File: config.mk
export PLATFORM = asap7
export DESIGN_NAME = twi_arbiter
export DESIGN_NICKNAME = d
export VERILOG_FILES = /design/src/rtl/twi_arbiter.sv
export SDC_FILE = /design/constraint.sdc
export NUM_CORES = 1
export LEC_CHECK = 0
export BUFFER_PORTS_ARGS = -buffer_cell BUFx2_ASAP7_75t_R
export CAP_MARGIN = 20
export CORE_MARGIN = 2
export CORE_UTILIZATION = 46
export CORNER = WC
export CTS_CLUSTER_DIAMETER = 40
export DETAILED_ROUTE_END_ITERATION = 8
export PLACE_DENSITY = 0.84
export RECOVER_POWER = 100
export SLEW_MARGIN = 40
export SYNTH_ARGS = -nofsm -noshare
export SYNTH_HDL_FRONTEND = slang
export SYNTH_SLANG_ARGS = --single-unit
File: constraint.sdc
# times in ps, capacitances in fF
create_clock -name clk -period 472 [get_ports clk]
set_input_delay 47.2 -clock clk [delete_from_list [all_inputs] [get_ports clk]]
set_output_delay 47.2 -clock clk [all_outputs]
set_load 10 [all_outputs]
File: src/rtl/twi_arbiter.sv
// twi_arbiter: round-robin sequencer sharing one twi_master among N_REQ requesters.
// Optional watchdog enabled by defining TWI_ARB_TIMEOUT_EN.
module twi_arbiter #(
    parameter int N_REQ   = 4,
    parameter int GAP     = 64,
    parameter int TIMEOUT = 65535
) (
    input  logic               clk,
    input  logic               rst,
    input  logic [N_REQ-1:0]   req_wr,
    input  logic [N_REQ-1:0]   req_rd,
    input  logic [7*N_REQ-1:0] req_chip_addr,
    input  logic [8*N_REQ-1:0] req_reg_addr,
    input  logic [8*N_REQ-1:0] req_wdata,
    output logic [N_REQ-1:0]   gnt,
    output logic [N_REQ-1:0]   done,
    output logic [N_REQ-1:0]   err,
    output logic [7:0]         rdata,
    output logic               busy,
    output logic [6:0]         twi_chip_addr,
    output logic [7:0]         twi_reg_addr,
    output logic [7:0]         twi_datain,
    output logic               twi_wr,
    output logic               twi_rd,
    input  logic [7:0]         twi_dataout,
    input  logic               twi_scl,
    input  logic               twi_sda
);
    localparam int PW = $clog2(N_REQ);
    localparam int GW = $clog2(GAP + 1);

    typedef enum logic [2:0] {S_IDLE, S_ISSUE, S_XFER, S_RELEASE, S_GAP} state_t;
    state_t r_state, w_next;

    logic [1:0]       r_scl_s, r_sda_s;
    logic             r_sda_d, r_start_det, r_stop_det;
    logic [N_REQ-1:0] r_gnt, w_req;
    logic [PW-1:0]    r_ptr, r_own, w_idx;
    logic             w_found, w_timeout, w_act, r_wr, r_to;
    logic [GW-1:0]    r_gap;
    logic [6:0]       r_chip;
    logic [7:0]       r_reg, r_wd, r_rdata;

    // Bus monitor: two-flop synchronizers, then registered START/STOP detection
    always_ff @(posedge clk) begin
        if (!rst) begin
            r_scl_s     <= 2'b11;
            r_sda_s     <= 2'b11;
            r_sda_d     <= 1'b1;
            r_start_det <= 1'b0;
            r_stop_det  <= 1'b0;
        end else begin
            r_scl_s     <= {r_scl_s[0], twi_scl};
            r_sda_s     <= {r_sda_s[0], twi_sda};
            r_sda_d     <= r_sda_s[1];
            r_start_det <= r_scl_s[1] & r_sda_d & ~r_sda_s[1];
            r_stop_det  <= r_scl_s[1] & ~r_sda_d & r_sda_s[1];
        end
    end

    assign w_req = req_wr | req_rd;

    always_comb begin
        w_found = 1'b0;
        w_idx   = r_ptr;
        for (int i = 0; i < N_REQ; i++) begin
            if (!w_found && w_req[(int'(r_ptr) + i) % N_REQ]) begin
                w_found = 1'b1;
                w_idx   = PW'((int'(r_ptr) + i) % N_REQ);
            end
        end
    end

`ifdef TWI_ARB_TIMEOUT_EN
    logic [15:0] r_wdog;
    assign w_timeout = w_act && r_wdog == 16'(TIMEOUT - 1);
    always_ff @(posedge clk) begin
        if (!rst)
            r_wdog <= '0;
        else if (r_state == S_IDLE)
            r_wdog <= '0;
        else if (w_act)
            r_wdog <= r_wdog + 16'd1;
    end
    assign err = (r_state == S_RELEASE && r_to) ? r_gnt : '0;
`else
    assign w_timeout = 1'b0 && (TIMEOUT == 0);
    assign err       = '0;
`endif

    always_ff @(posedge clk) begin
        if (!rst)
            r_state <= S_IDLE;
        else
            r_state <= w_next;
    end

    always_comb begin
        w_next = r_state;
        case (r_state)
            S_IDLE:    w_next = (w_found && r_gap == '0) ? S_ISSUE : S_IDLE;
            S_ISSUE:   w_next = w_timeout ? S_RELEASE : (r_start_det ? S_XFER : S_ISSUE);
            S_XFER:    w_next = (w_timeout || r_stop_det) ? S_RELEASE : S_XFER;
            S_RELEASE: w_next = S_GAP;
            S_GAP:     w_next = (r_gap == '0) ? S_IDLE : S_GAP;
            default:   w_next = S_IDLE;
        endcase
    end

    always_ff @(posedge clk) begin
        if (!rst) begin
            r_gnt   <= '0;
            r_ptr   <= '0;
            r_own   <= '0;
            r_gap   <= '0;
            r_wr    <= 1'b0;
            r_to    <= 1'b0;
            r_chip  <= '0;
            r_reg   <= '0;
            r_wd    <= '0;
            r_rdata <= '0;
        end else begin
            if (r_state == S_IDLE && w_next == S_ISSUE) begin
                r_gnt  <= {{(N_REQ-1){1'b0}}, 1'b1} << w_idx;
                r_own  <= w_idx;
                r_wr   <= req_wr[w_idx];
                r_to   <= 1'b0;
                r_chip <= req_chip_addr[7*int'(w_idx) +: 7];
                r_reg  <= req_reg_addr[8*int'(w_idx) +: 8];
                r_wd   <= req_wdata[8*int'(w_idx) +: 8];
            end
            // Capture on entry to RELEASE so rdata is already valid in the done cycle
            if (w_act && w_next == S_RELEASE) begin
                r_rdata <= w_timeout ? 8'h00 : (r_wr ? r_rdata : twi_dataout);
                r_to    <= w_timeout;
            end
            if (r_state == S_RELEASE) begin
                r_gnt <= '0;
                r_ptr <= (int'(r_own) == N_REQ - 1) ? '0 : r_own + 1'b1;
                r_gap <= GW'(GAP - 1);
            end
            if (r_state == S_GAP && r_gap != '0)
                r_gap <= r_gap - 1'b1;
        end
    end

    assign w_act         = r_state == S_ISSUE || r_state == S_XFER;
    assign gnt           = r_gnt;
    assign done          = (r_state == S_RELEASE) ? r_gnt : '0;
    assign busy          = r_state != S_IDLE;
    assign rdata         = r_rdata;
    assign twi_wr        = w_act & r_wr;
    assign twi_rd        = w_act & ~r_wr;
    assign twi_chip_addr = r_chip;
    assign twi_reg_addr  = r_reg;
    assign twi_datain    = r_wd;
endmodule

File: asap7_excerpts/config.mk
# Some lines of asap7/config.mk
# The design's config.mk overrides what is set with ?=.
export DONT_USE_CELLS          = *x1p*_ASAP7* *xp*_ASAP7*
export DONT_USE_CELLS          += SDF* ICG*
export PLACE_DENSITY ?= 0.60
export MIN_ROUTING_LAYER       ?= M2
export MIN_CLK_ROUTING_LAYER   ?= M4
export MAX_ROUTING_LAYER       ?= M7
File: asap7_excerpts/tech.lef
# Some lines of asap7/lef/asap7_tech_1x_201209.lef
LAYER M1
  TYPE ROUTING ;
  DIRECTION VERTICAL ;
  PITCH 0.036 ;
  WIDTH 0.018 ;
END M1
LAYER M2
  TYPE ROUTING ;
  DIRECTION HORIZONTAL ;
  WIDTH 0.018 ;
  PITCH 0.045 0.036 ;
END M2
LAYER M3
  TYPE ROUTING ;
  DIRECTION VERTICAL ;
  PITCH 0.036 ;
  WIDTH 0.018 ;
END M3
LAYER M4
  TYPE ROUTING ;
  DIRECTION HORIZONTAL ;
  PITCH 0.048 ;
  WIDTH 0.024 ;
END M4
LAYER M5
  TYPE ROUTING ;
  DIRECTION VERTICAL ;
  PITCH 0.048 ;
  WIDTH 0.024 ;
END M5
LAYER M6
  TYPE ROUTING ;
  DIRECTION HORIZONTAL ;
  PITCH 0.064 ;
  WIDTH 0.032 ;
END M6
LAYER M7
  TYPE ROUTING ;
  DIRECTION VERTICAL ;
  PITCH 0.064 ;
  WIDTH 0.032 ;
  TYPE ROUTING ;
  DIRECTION VERTICAL ;
END M7
# Some lines of asap7/lef/asap7sc7p5t_28_R_1x_220121a.lef
SITE asap7sc7p5t
  CLASS CORE ;
  SIZE 0.054 BY 0.270 ;
END asap7sc7p5t
File: asap7_excerpts/setRC.tcl
# Some lines of asap7/setRC.tcl
# Resistance in kohm and capacitance in fF, per um of wire. Final timing uses extracted values instead.
set_layer_rc -layer M2 -resistance 4.62311E-02 -capacitance 1.84542E-01
set_layer_rc -layer M3 -resistance 3.63251E-02 -capacitance 1.53955E-01
set_layer_rc -layer M4 -resistance 2.03083E-02 -capacitance 1.89434E-01
set_layer_rc -layer M5 -resistance 1.93005E-02 -capacitance 1.71593E-01
set_layer_rc -layer M6 -resistance 1.18619E-02 -capacitance 1.76146E-01
set_layer_rc -layer M7 -resistance 1.25311E-02 -capacitance 1.47030E-01
set_wire_rc -signal -resistance 3.23151E-02 -capacitance 1.73323E-01
set_wire_rc -clock -resistance 5.13971E-02 -capacitance 1.44549E-01
File: asap7_excerpts/cells.lib
/* An excerpt, not the whole library; the values are those that the flow read. Cells: for some kinds
   of gate, the type with the most total area after synthesis of run 1. Some cells of the worst
   setup path after layout of run 1 are included. Delay tables are given for some arcs of that path,
   cut to the rows and columns near its slews and loads. Where several tables fit an arc's edges,
   the slowest sets its delay; tables that set no delay on this path are left out. All files have
   the units and conditions of the first. Other cells, attributes and tables are omitted. */
/* asap7/lib/NLDM/asap7sc7p5t_AO_RVT_SS_nldm_211120.lib.gz */
library (asap7sc7p5t_AO_RVT_SS_nldm_211120) {
  delay_model : table_lookup;
  capacitive_load_unit (1,ff);
  leakage_power_unit : "1pW";
  time_unit : "1ps";
  voltage_unit : "1V";
  nom_temperature : 100;
  nom_voltage : 0.63;
  operating_conditions (PVT_0P63V_100C) {
    process : 1;
    temperature : 100;
    voltage : 0.63;
  }
  lu_table_template (delay_template_7x7_x1) {
    variable_1 : input_net_transition;
    variable_2 : total_output_net_capacitance;
  }
  cell (AO21x1_ASAP7_75t_R) {
    area : 0.08748;
    pin (Y) {
      direction : output;
      function : "(A1 * A2) + (B)";
      max_capacitance : 46.08;
      timing () {
        related_pin : "A2";
        timing_sense : positive_unate;
        timing_type : combinational;
        cell_rise (delay_template_7x7_x1) {
          index_1 ("20, 40, 80");
          index_2 ("0.72, 1.44");
          values ( \
            "29.2245, 34.4322", \
            "34.8006, 40.0565", \
            "42.3147, 47.6701" \
          );
        }
      }
    }
    pin (A1) {
      direction : input;
      capacitance : 0.514506;
    }
    pin (A2) {
      direction : input;
      capacitance : 0.528252;
    }
    pin (B) {
      direction : input;
      capacitance : 0.529141;
    }
  }
}
/* asap7/lib/NLDM/asap7sc7p5t_INVBUF_RVT_SS_nldm_220122.lib.gz */
library (asap7sc7p5t_INVBUF_RVT_SS_nldm_211120) {
  lu_table_template (delay_template_7x7_x1) {
    variable_1 : input_net_transition;
    variable_2 : total_output_net_capacitance;
  }
  cell (BUFx6f_ASAP7_75t_R) {
    area : 0.1458;
    pin (Y) {
      direction : output;
      function : "A";
      max_capacitance : 184.32;
      timing () {
        related_pin : "A";
        timing_sense : positive_unate;
        timing_type : combinational;
        cell_rise (delay_template_7x7_x1) {
          index_1 ("80, 160, 320");
          index_2 ("5.76, 11.52, 23.04");
          values ( \
            "45.89, 52.7456, 65.4894", \
            "59.2984, 66.3618, 79.146", \
            "77.3622, 84.9622, 97.9026" \
          );
        }
      }
    }
    pin (A) {
      direction : input;
      capacitance : 1.11924;
    }
  }
}
/* asap7/lib/NLDM/asap7sc7p5t_OA_RVT_SS_nldm_211120.lib.gz */
library (asap7sc7p5t_OA_RVT_SS_nldm_211120) {
  lu_table_template (delay_template_7x7_x1) {
    variable_1 : input_net_transition;
    variable_2 : total_output_net_capacitance;
  }
  cell (OA211x2_ASAP7_75t_R) {
    area : 0.11664;
    pin (Y) {
      direction : output;
      function : "(A1 * B * C) + (A2 * B * C)";
      max_capacitance : 92.16;
      timing () {
        related_pin : "C";
        timing_sense : positive_unate;
        timing_type : combinational;
        when : "(A1 * A2 * B)";
        cell_fall (delay_template_7x7_x1) {
          index_1 ("20, 40, 80");
          index_2 ("1.44, 2.88");
          values ( \
            "60.2558, 66.5479", \
            "67.6786, 73.9354", \
            "82.7357, 88.9136" \
          );
        }
      }
    }
    pin (A1) {
      direction : input;
      capacitance : 0.452518;
    }
    pin (A2) {
      direction : input;
      capacitance : 0.481403;
    }
    pin (B) {
      direction : input;
      capacitance : 0.364942;
    }
    pin (C) {
      direction : input;
      capacitance : 0.375156;
    }
  }
  cell (OA21x2_ASAP7_75t_R) {
    area : 0.10206;
    leakage_power () {
      value : 2495.68;
    }
    pin (Y) {
      direction : output;
      function : "(A1 * B) + (A2 * B)";
      max_capacitance : 92.16;
    }
    pin (A1) {
      direction : input;
      capacitance : 0.513005;
    }
    pin (A2) {
      direction : input;
      capacitance : 0.542924;
    }
    pin (B) {
      direction : input;
      capacitance : 0.531608;
    }
  }
}
/* asap7/lib/NLDM/asap7sc7p5t_SEQ_RVT_SS_nldm_220123.lib */
library (asap7sc7p5t_SEQ_RVT_SS_nldm_220123) {
  lu_table_template (delay_template_7x7) {
    variable_1 : input_net_transition;
    variable_2 : total_output_net_capacitance;
  }
  cell (DFFHQNx1_ASAP7_75t_R) {
    area : 0.2916;
    leakage_power () {
      value : 3148.24;
    }
    pin (QN) {
      direction : output;
      function : "IQN";
      max_capacitance : 46.08;
      timing () {
        related_pin : "CLK";
        timing_sense : non_unate;
        timing_type : rising_edge;
        cell_rise (delay_template_7x7) {
          index_1 ("20, 40, 80, 160");
          index_2 ("2.88, 5.76");
          values ( \
            "94.5251, 115.641", \
            "101.323, 122.435", \
            "111.686, 132.8", \
            "126.389, 147.51" \
          );
        }
      }
    }
    pin (CLK) {
      direction : input;
      capacitance : 0.446638;
    }
    pin (D) {
      direction : input;
      capacitance : 0.524726;
    }
    ff (IQN,IQNN) {
      clocked_on : "CLK";
      next_state : "!D";
    }
  }
}
/* asap7/lib/NLDM/asap7sc7p5t_SIMPLE_RVT_SS_nldm_211120.lib.gz */
library (asap7sc7p5t_SIMPLE_RVT_SS_nldm_211120) {
  lu_table_template (delay_template_7x7_x1) {
    variable_1 : input_net_transition;
    variable_2 : total_output_net_capacitance;
  }
  cell (AND3x1_ASAP7_75t_R) {
    area : 0.08748;
    leakage_power () {
      value : 1507.8;
    }
    pin (Y) {
      direction : output;
      function : "(A * B * C)";
      max_capacitance : 46.08;
    }
    pin (A) {
      direction : input;
      capacitance : 0.548668;
    }
    pin (B) {
      direction : input;
      capacitance : 0.511133;
    }
    pin (C) {
      direction : input;
      capacitance : 0.510343;
    }
  }
  cell (NAND2x2_ASAP7_75t_R) {
    area : 0.1458;
    pin (Y) {
      direction : output;
      function : "(!A) + (!B)";
      max_capacitance : 92.16;
      timing () {
        related_pin : "B";
        timing_sense : negative_unate;
        timing_type : combinational;
        cell_rise (delay_template_7x7_x1) {
          index_1 ("20, 40");
          index_2 ("5.76, 11.52, 23.04");
          values ( \
            "32.0957, 50.7864, 87.796", \
            "39.4848, 58.0699, 95.0399" \
          );
        }
      }
    }
    pin (A) {
      direction : input;
      capacitance : 1.79122;
    }
    pin (B) {
      direction : input;
      capacitance : 1.91095;
    }
  }
}
After elaboration in Yosys (flattened, before gate mapping). Cells that the tools add are included.

Shift-type cells: 4. $mul: 1. Multiplexer cells: 29. Magnitude comparators: 5. Reductions and logical operators: 21. Bitwise operators: 14. Equal/unequal tests: 7. Add/sub/neg operators: 5.

Operators by type and width (count): 32-bit by 6-bit variable part select with 8-bit output (2); 28-bit by 6-bit variable part select with 7-bit output (1); 3-bit case mux with 5 select lines (1); 1-bit 2-to-1 mux (14); 7-bit 2-to-1 mux (2); 3-bit by 4-bit < comparator with 1-bit output (second input constant) (3); 1-bit binary-select mux with 2-bit select (5); 2-bit 2-to-1 mux (5); 3-bit by 2-bit == test with 1-bit output (second input constant) (3); 2-bit OR reduction (4); 1-bit logical AND (7); 7-bit zero test (1); 7-bit nonzero test (1); 7-bit by 1-bit subtractor with 7-bit output (second input constant) (1); 1-bit AND (6); 3-bit by 1-bit == test with 1-bit output (second input constant) (2); 2-bit by 3-bit < comparator with 1-bit output (second input constant) (2); 3-bit by 2-bit multiplier with 5-bit output (first input constant) (1); 2-bit by 1-bit adder with 2-bit output (second input constant) (2); 2-bit adder (second input constant) (2); 4-bit 2-to-1 mux (1); 1-bit inverter (4); 4-bit OR (1); 1-bit by 2-bit << shifter with 4-bit output (first input constant) (1); other kinds (10) (14).

Register bits after elaboration: 57. Word-level logic and storage cells: 101. Output and inout port bits: 46. Input bits: 112.

Logic depth before layout (Yosys ltp). Gate-level depths: netlist of run 1.

Depth in word-level cells: 20. Gate-level depth with buffers: 8. Gate-level depth less buffers: 6.

Least setup slack after synthesis of run 1. OpenSTA, ideal clock, no wires.

Kind: register to register. Start point: reg r_gap[0]. End point: reg r_chip[0], in the netlist twi_chip_addr[0]. Required time: 442.0 ps. Stages on the path, launching flop included: 8. Period minus slack after synthesis: 456.4 ps. Data arrival time: 426.4 ps. Library setup time: 30.0 ps. Buffers on the path: 1. Setup slack: 15.6 ps. Cells stage by stage: DFFHQNx1 AND4x1 AND4x2 AND3x1 AND3x4 BUFx6f OA21x2 AO221x2.

Longest elaborated chain between the ends: 6. Elaborated cells between the ends (all ways): 7. Classes of those cells: eq/ne: 1; mux: 3; reduce/logical: 3.

Ends and longest elaborated chain: start, declared (RTL line 40) `logic [GW-1:0] r_gap;`; start signal, assigned (RTL line 140) `r_gap <= GW'(GAP - 1);`; start signal, assigned (RTL line 143) `r_gap <= r_gap - 1'b1;`; 7-bit zero test (*) (RTL line 101, 105); 1-bit logical AND (RTL line 101) `S_IDLE: w_next = (w_found && r_gap == '0) ? S_ISSUE : S_IDLE;`; 1-bit 2-to-1 mux (RTL line 101); 3-bit case mux with 5 select lines (*) (RTL line 100) `case (r_state)`; 3-bit by 1-bit == test with 1-bit output (*) (RTL line 123) `if (r_state == S_IDLE && w_next == S_ISSUE) begin`; 1-bit logical AND (*) (RTL line 123); end signal, assigned (RTL line 128) `r_chip <= req_chip_addr[7*int'(w_idx) +: 7];`; end, declared (RTL line 41) `logic [6:0] r_chip;`.

Mark *: on every way between the ends. The rest lies on a longest branch, timed or not. A chain may end at the register's enable or synchronous reset.

Final worst setup path of run 1.
Start point: reg r_ptr[0]. End point: reg r_reg[6], in the netlist twi_reg_addr[6].

Longest elaborated chain between the ends: 17. Elaborated cells between the ends (all ways): 33. Classes of those cells: add/sub: 3; eq/ne: 1; shift: 1; mux: 20; reduce/logical: 8.

Ends and longest elaborated chain: start, declared (RTL line 38) `logic [PW-1:0] r_ptr, r_own, w_idx;`; start signal, assigned (RTL line 139) `r_ptr <= (int'(r_own) == N_REQ - 1) ? '0 : r_own + 1'b1;`; 2-bit by 1-bit adder with 2-bit output / 1-bit binary-select mux with 2-bit select (equally long branches) (RTL line 67, 69); 1-bit binary-select mux with 2-bit select / 1-bit 2-to-1 mux (equally long branches) (RTL line 67) `if (!w_found && w_req[(int'(r_ptr) + i) % N_REQ]) begin`; 1-bit 2-to-1 mux (implied by the code) (RTL line 67); 1-bit 2-to-1 mux (implied by the code) / 1-bit zero test (equally long branches) (RTL line 67); 1-bit logical AND (RTL line 67); 1-bit 2-to-1 mux (RTL line 67); 1-bit zero test (RTL line 67); 1-bit logical AND (RTL line 67); 1-bit 2-to-1 mux (RTL line 67); 1-bit zero test (RTL line 67); 1-bit logical AND (RTL line 67); 1-bit 2-to-1 mux (RTL line 67); 1-bit logical AND (RTL line 101); 1-bit 2-to-1 mux (RTL line 101); 3-bit case mux with 5 select lines (RTL line 100); 3-bit by 1-bit == test with 1-bit output (RTL line 123); 1-bit logical AND (RTL line 123); end signal, assigned (RTL line 129) `r_reg <= req_reg_addr[8*int'(w_idx) +: 8];`; end, declared (RTL line 42) `logic [7:0] r_reg, r_wd, r_rdata;`.

Several ways; a longest one is shown, not always the timed one. The select of a mux whose other input is x is not followed.

Use of the excerpt's cells after synthesis of run 1.
Cells by type: DFFHQNx1 (count 57, area of all instances 16.621 um^2); OA21x2 (count 58, area of all instances 5.919 um^2); AND3x1 (count 57, area of all instances 4.986 um^2); OA211x2 (count 23, area of all instances 2.683 um^2); AO21x1 (count 27, area of all instances 2.362 um^2); BUFx6f (count 9, area of all instances 1.312 um^2); NAND2x2 (count 1, area of all instances 0.146 um^2); other types (28) (count 200, area of all instances 17.525 um^2); all cells (count 432, area of all instances 51.555 um^2).

Cell delays on the worst setup path of the routed design of run 1. With extracted wires. A load is pins plus wire; the timer also models wire resistance, so a delay can differ from the table's value at that load.

Kind: register to register. Clock arrival at the launching flip-flop: 89.2 ps.

Arc by arc: DFFHQNx1 (pins CLK to QN, edges rise to rise, input wire delay 0.0 ps, input transition 42.7 ps, fanout 4, load 3.73 fF, cell delay 108.1 ps, arrival at the output 197.3 ps); OAI21x1 (pins B to Y, edges rise to fall, input wire delay 0.2 ps, input transition 71.6 ps, fanout 3, load 2.06 fF, cell delay 36.1 ps, arrival at the output 233.7 ps); OA211x2 (pins C to Y, edges fall to fall, input wire delay 0.2 ps, input transition 40.0 ps, fanout 2, load 1.91 fF, cell delay 69.7 ps, arrival at the output 303.6 ps); AO21x2 (pins B to Y, edges fall to fall, input wire delay 0.3 ps, input transition 26.9 ps, fanout 3, load 3.83 fF, cell delay 51.9 ps, arrival at the output 355.7 ps); NAND2x2 (pins B to Y, edges fall to rise, input wire delay 0.2 ps, input transition 30.3 ps, fanout 9, load 8.37 fF, cell delay 43.8 ps, arrival at the output 399.7 ps); BUFx6f (pins A to Y, edges rise to rise, input wire delay 1.1 ps, input transition 80.8 ps, fanout 13, load 9.49 fF, cell delay 49.2 ps, arrival at the output 450.1 ps); AO21x1 (pins A2 to Y, edges rise to rise, input wire delay 2.5 ps, input transition 33.5 ps, fanout 1, load 0.79 fF, cell delay 33.5 ps, arrival at the output 486.0 ps); AO221x2 (pins B2 to Y, edges rise to rise, input wire delay 0.1 ps, input transition 18.5 ps, fanout 1, load 0.62 fF, cell delay 40.0 ps, arrival at the output 526.2 ps).

Data arrival time: 526.2 ps. Required time: 542.4 ps. Setup slack: 16.2 ps.

==> reports/metrics.yaml, run 1 <==
run_status:
  status: "complete, no violations"
floorplan:
  die_h_um: 14.59
  dieArea_um2: 212.8
  rows: 38
  coreArea_um2: 108.0
  fp.dieW_um: 14.59
  start_util_pct: 47.72
  io_pins: 158
critical_path:
  cp.arrival_ps: 526
  cp-start-kind: "flip-flop"
  worstReg2RegStart: "r_ptr[0]$_SDFFE_PN0P_"
  path_max_fanout: 13
  crit_path_start: "r_ptr[0]$_SDFFE_PN0P_"
  critPathCaptureType: "flip-flop"
  worstPathRequired_ps: 542
  criticalPathCategory: "flip-flop to flip-flop"
grt:
  grt_pass1_vias: 4111
  track_usage_pct: 7.842
  grt_max_degree: 40
  grt_pass1_wl_um: 2153
  overflow: 0
cells_and_area:
  fill_cells: 580
  final_layout_size_suffix_gt1_share_pct: 57.26
  final_nets: 692
  final_cell_area_um2: 64.65
  post-route-util_pct: 59.84
  diodes: 0
  layout.cells.non_filler: 661
  area_delta_synth_final_pct: 25.40
detailed_routing:
  drc: 0
  first_iter_violations: 122
  vias: 4588
  ant_nets: 0
  avgRoutedWirePerCell_um: 2.186
  viasPerCell: 6.941
  routed_wl_um: 1445
  firstDrtPassIters: 4
cts:
  clockBufferDepth: 2
  cts_root_buffer: "BUFx2"
  clock-sinks: 57
  cts_max_level: 3
  clk_pin_slew_worst_paths_ps: 48
  cts_setup_buffers: 0
  cts_tree: "built"
  worst_skew_pair.late_latency_ps: 92
  cts_buffers: 9
place:
  hpwl_um: 1137
  portBuffers: 153
  dp.cells: 631
  gp_congestion: 0.5397
  place_area_um2: 62.15
power_and_ir_drop:
  combPwrFrac_pct: 33.6
  power_uw: 301.6
  swShare_pct: 32.83
  internal_power_uw: 201.8
  seqPwrFrac_pct: 41.6
  ir_drop_mv: 2.443
  p_leak_uw: 0.8511
  pwr-share-clk_pct: 24.8
  p_sw_uw: 99.02
  powerDensity_nw_per_um2: 4666
timing:
  setup_violations: 0
  fmax_mhz: 2194
  slew_violations: 0
  min_period_ps: 455.8
  clock_skew_ps: 9.333
  maxSlewHeadroom_pct: 58.20
  post-route-period-util_pct: 96.58
  final_hold_viol_count: 0
  rsz0062_at_grt: "no"
  setup_tns_ps: 0
  tightest_slew_ps: 133.8
yosys:
  synth_ff_type: "DFFHQNx1"
  synth.distinct_cells: 35
  synthArstFlopShare_pct: 0
  syn_inst: 432
  ys_seq_area_share_pct: 32.24
  syn_area_um2: 51.56
  ys_ff_latch: 57
  avgSynthCellArea_um2: 0.1193
  yosys_warnings: 1
run:
  maxCapViolCount: 0
worst_hold_path:
  hp-class: "primary input to flip-flop"
  hp-start: "req_wdata[20]"
==> layer usage <==
layer,up-vias,track usage (%),wire (um)
M1,1787,-,-
M2,2319,17.28,514
M3,400,14.26,616
M4,82,3.924,225
M5,0,3.124,89
M6,0,0,0
M7,-,0,0
==> cell usage in the layout, fill, tap and decap left out, drive strengths merged <==
| cell | n |
|---|---|
| BUF | 201 |
| AND3 | 59 |
| OA21 | 58 |
| DFFHQN | 57 |
| INV | 57 |
| AO21 | 28 |
| AO221 | 24 |
| OA211 | 23 |
| NAND2 | 21 |
| AND2 | 13 |
| AND4 | 9 |
| NOR2 | 6 |
| OR2 | 4 |
| OAI21 | 4 |
| XNOR2 | 4 |
| TIELO | 4 |
| AOI21 | 3 |
| OR3 | 3 |
| OR4 | 2 |
| NOR3 | 2 |
| OR5 | 2 |
| AO22 | 1 |
==> flip-flops by register name (all words and copies together) (netlist names), 3 cells and up <==
name           count
r_gap              7
gnt                4
twi_reg_addr       8
twi_chip_addr      7
twi_datain         8
rdata              8
r_state            3
==> worst max-delay path, cell delays in order (launching register included) <==
cell and delay, ps:
DFFHQNx1 108, OAI21x1 36, OA211x2 70, AO21x2 52, NAND2x2 44, BUFx6f 49, AO21x1 33, AO221x2 40
==> cell families after synthesis <==
group	count (synthesis)	share of synthesized area [%]
buffers and inverters	109	13.86
xor gates and xnor gates	4	1.244
other	1	0.08484
AOI/OAI and AO/OA	141	30.68
DFF	57	32.24
and+or+nand+nor	120	21.89
==> stage by stage <==
step | setup WS, ps | hold slack (ps)
after floorplan | 15.64 | 49.41
after global placement | 9.040 | 67.56
after detailed placement | 4.470 | 68.27
after CTS | 4.410 | 1.176
after global routing | 2.968 | 8.551
final | 16.17 | 16.83
==> Yosys cell counts, types with 2 or more instances <==
cell type,n,area share (%)
OA21x2,58,11
AO21x1,27,4.6
OAI21x1,4,0.90
AND2x2,12,2.0
BUFx2,37,5.2
AOI21x1,3,0.68
AO221x1,3,0.85
OR3x1,3,0.51
AND4x1,6,1.2
OA211x2,23,5.2
NOR2x1,6,1.0
OR4x1,2,0.40
AND3x1,57,9.7
AO221x2,21,6.5
NAND2x1,20,3.4
INVx1,55,4.7
XNOR2x2,4,1.2
BUFx3,5,0.85
DFFHQNx1,57,32
AND4x2,3,0.68
OR2x2,4,0.68
BUFx6f,9,2.5
==> final timing paths <==
| kind | endpoint | slack (ps) | depth (start not counted) |
|---|---|---|---|
| max | twi_reg_addr[6]$_SDFFE_PN0P_ | 16 | 7 |
| min | twi_datain[4]$_SDFFE_PN0P_ | 17 | 3 |
| max reg2reg | twi_reg_addr[6]$_SDFFE_PN0P_ | 16 | 7 |
| min reg2reg | r_sda_s[1]$_SDFF_PN1_ | 66 | 1 |
==> layout make-up <==
cell class / count / area (um2) / area share, %
clock buffer: 15 / 1.356 / 2.097
clock inverter: 1 / 0.07290 / 0.1128
inverter: 56 / 2.464 / 3.811
multi-input combinational: 266 / 27.83 / 43.05
sequential: 57 / 16.62 / 25.71
tap: 76 / 2.216 / 3.428
tie: 4 / 0.1750 / 0.2706
timing repair buffer: 186 / 13.91 / 21.52
==> power by group through the flow <==
stage / combinational, uW / clock [uW] / sequential [uW]
floorplan: 78.5 / 0 / 130
global placement: 98.7 / 0 / 130
detailed placement: 99.5 / 0 / 130
CTS: 101 / 75.4 / 125
global route: 105 / 79.1 / 126
finish: 101 / 74.9 / 125
==> repair_timing <==
| action | CTS | global route |
|---|---|---|
| endpoints found under the setup margin | 0 | 24 |
| endpoints found under the hold margin | 10 | 1 |
| hold buffers | 12 | 1 |
| gates resized for setup | 0 | 4 |
(Power assumes the default switching activity.)
==> run 2: changes to the inputs <==
CELL_PAD_IN_SITES_DETAIL_PLACEMENT = 1   (was unset)
CELL_PAD_IN_SITES_GLOBAL_PLACEMENT = 1   (was unset)
CORE_UTILIZATION = 34   (was 46)
PLACE_DENSITY = 0.83   (was 0.84)
==> reports/metrics.yaml, run 2 (synthesis gave the netlist of run 1 again) <==
cells_and_area:
  post-route-util_pct: 44.09  # was 59.84%
  diodes: 0  # unchanged
  fill_cells: 1056  # was 580
  final_common_cell: "BUFx2"  # unchanged
  final_nets: 690  # was 692
  final_cell_mix: "BUFx2, OA21x2, DFFHQNx1"  # unchanged
  final_cell_area_um2: 65.67  # was 64.65 um2
  final_layout_size_suffix_gt1_share_pct: 57.12  # was 57.26%
  area_delta_synth_final_pct: 27.38  # was 25.40%
  layout.cells.non_filler: 673  # was 661
detailed_routing:
  firstDrtPassIters: 4  # unchanged
  vias: 4638  # was 4588
  drc: 0  # unchanged
  wirelength_m2_um: 659  # was 514 um
  ant_nets: 0  # unchanged
  m3_wirelength_um: 665  # was 616 um
  first_iter_violations: 113  # was 122
  avgRoutedWirePerCell_um: 2.416  # was 2.186 um
  routed_wl_um: 1626  # was 1445 um
  wl_m4_um: 190  # was 225 um
  highest_layer: "M5"  # unchanged
  viasPerCell: 6.892  # was 6.941
power_and_ir_drop:
  ir_drop_mv: 1.333  # was 2.443 mV
  p_sw_uw: 104.2  # was 99.02 uW
  internal_power_uw: 232.2  # was 201.8 uW
  pwr-share-clk_pct: 32.4  # was 24.8%
  swShare_pct: 30.90  # was 32.83%
  combPwrFrac_pct: 30.2  # was 33.6%
  seqPwrFrac_pct: 37.4  # was 41.6%
  powerDensity_nw_per_um2: 5136  # was 4666 nW/um2
  power_uw: 337.3  # was 301.6 uW
  p_leak_uw: 0.8686  # was 0.8511 uW
cts:
  clockBufferDepth: 2  # unchanged
  clk_pin_slew_worst_paths_ps: 32  # was 48 ps
  cts_root_buffer: "BUFx4"  # was BUFx2
  cts_buffers: 9  # unchanged
  cts_max_level: 3  # unchanged
  clock-sinks: 57  # unchanged
  cts_tree: "built"  # unchanged
  worst_skew_pair.late_latency_ps: 92  # about the same
place:
  place_area_um2: 62.37  # was 62.15 um2
  dp.cells: 643  # was 631
  hpwl_um: 1242  # was 1137 um
  portBuffers: 153  # unchanged
  gp_congestion: 0.5870  # was 0.5397
grt:
  grt_pass1_vias: 4456  # was 4111
  track_usage_pct: 7.024  # was 7.842%
  grt_max_degree: 43  # was 40
  overflow: 0  # unchanged
  grt_pass1_wl_um: 2358  # was 2153 um
floorplan:
  fp.dieW_um: 16.31  # was 14.59 um
  rows: 45  # was 38
  start_util_pct: 34.62  # was 47.72%
  die_h_um: 16.31  # was 14.59 um
  dieArea_um2: 266.1  # was 212.8 um2
  coreArea_um2: 148.9  # was 108.0 um2
  io_pins: 158  # unchanged
critical_path:
  critPathCaptureType: "flip-flop"  # unchanged
  path_max_fanout: 10  # was 13
  reg2reg_depth: 7  # unchanged
  criticalPathCategory: "flip-flop to flip-flop"  # unchanged
  cp-start-kind: "flip-flop"  # unchanged
  r2r_slack_ps: 17  # was 16 ps
  worstPathRequired_ps: 543  # was 542 ps
  cp.arrival_ps: 526  # about the same
worst_hold_path:
  min_path_cells: 2  # was 3
  hp-class: "primary input to flip-flop"  # unchanged
timing:
  post-route-period-util_pct: 96.36  # was 96.58%
  rsz0062_at_grt: "no"  # unchanged
  tightest_slew_ps: 139.9  # was 133.8 ps
  min_period_ps: 454.8  # was 455.8 ps
  fmax_mhz: 2199  # was 2194 MHz
  setup_violations: 0  # unchanged
  setup_tns_ps: 0  # unchanged
  final_hold_viol_count: 0  # unchanged
  slew_violations: 0  # unchanged
  maxSlewHeadroom_pct: 56.28  # was 58.20%
  clock_skew_ps: 6.865  # was 9.333 ps
run_status:
  status: "complete, no violations"  # unchanged
run:
  maxCapViolCount: 0  # unchanged
run 2: cell count changes in the layout (fill, tap and decap cells not counted):
cell and change:
BUFx2 -12, BUFx10 +1, BUFx4 +9, BUFx12f +1, BUFx4f -1, INVx3 +1
BUFx24 +1, BUFx6f -2
run 2: layout make-up:
cell class / instances / area [um2] / share of cell area (%)
clock buffer: 14 / 1.997 / 3.042
clock inverter: 2 / 0.1458 / 0.2220
inverter: 56 / 2.464 / 3.752
multi-input combinational: 266 / 27.83 / 42.38
sequential: 57 / 16.62 / 25.31
tap: 90 / 2.624 / 3.996
tie: 4 / 0.1750 / 0.2664
timing repair buffer: 184 / 13.81 / 21.03
run 2: per-layer routing:
metal	global-route usage (%)	vias up
M5	2.933	0
M2	15.74	2448
M4	3.195	74
M7	0	-
M6	0	0
M1	-	1783
M3	12.62	333
run 2: what timing repair did:
action                                  in CTS  in global routing
setup buffers                                0                  0
endpoints found under the hold margin        3                  8
resized for setup                            0                  5
hold buffers                                 3                  8
endpoints found under the setup margin       0                 24
run 2: worst paths after layout:
path                              start                    endpoint
setup reg to reg  r_ptr[0]$_SDFFE_PN0P_  twi_datain[2]$_SDFFE_PN0P_
hold / removal           twi_dataout[3]       rdata[3]$_SDFFE_PN0P_
setup / recovery  r_ptr[0]$_SDFFE_PN0P_  twi_datain[2]$_SDFFE_PN0P_
hold reg to reg   r_scl_s[0]$_SDFF_PN1_       r_scl_s[1]$_SDFF_PN1_
run 2: through the flow:
step / hold WS, ps / setup slack [ps]
2_1_floorplan: 49.41 / 15.64
3_3_place_gp: 67.46 / 12.35
3_5_place_dp: 69.05 / 3.419
4_1_cts: 0.1399 / 2.697
5_1_grt: 1.048 / 0.9125
6_report: 6.794 / 17.20
run 2: critical path, stage by stage (launching register included):
cell and delay, ps:
DFFHQNx1 107, OAI21x1 36, OA211x2 70, AO21x2 59, NAND2x2 35, BUFx3 49
AO21x1 36, AO221x2 41
run 2: power by group through the flow:
stage                     logic [uW]  registers (uW)  clock network, uW
final                            102             126                109
after floorplan                 78.5             130                  0
after global placement          98.9             130                  0
after global routing             106             126                115
after detailed placement        99.9             130                  0
after CTS                        101             126                111
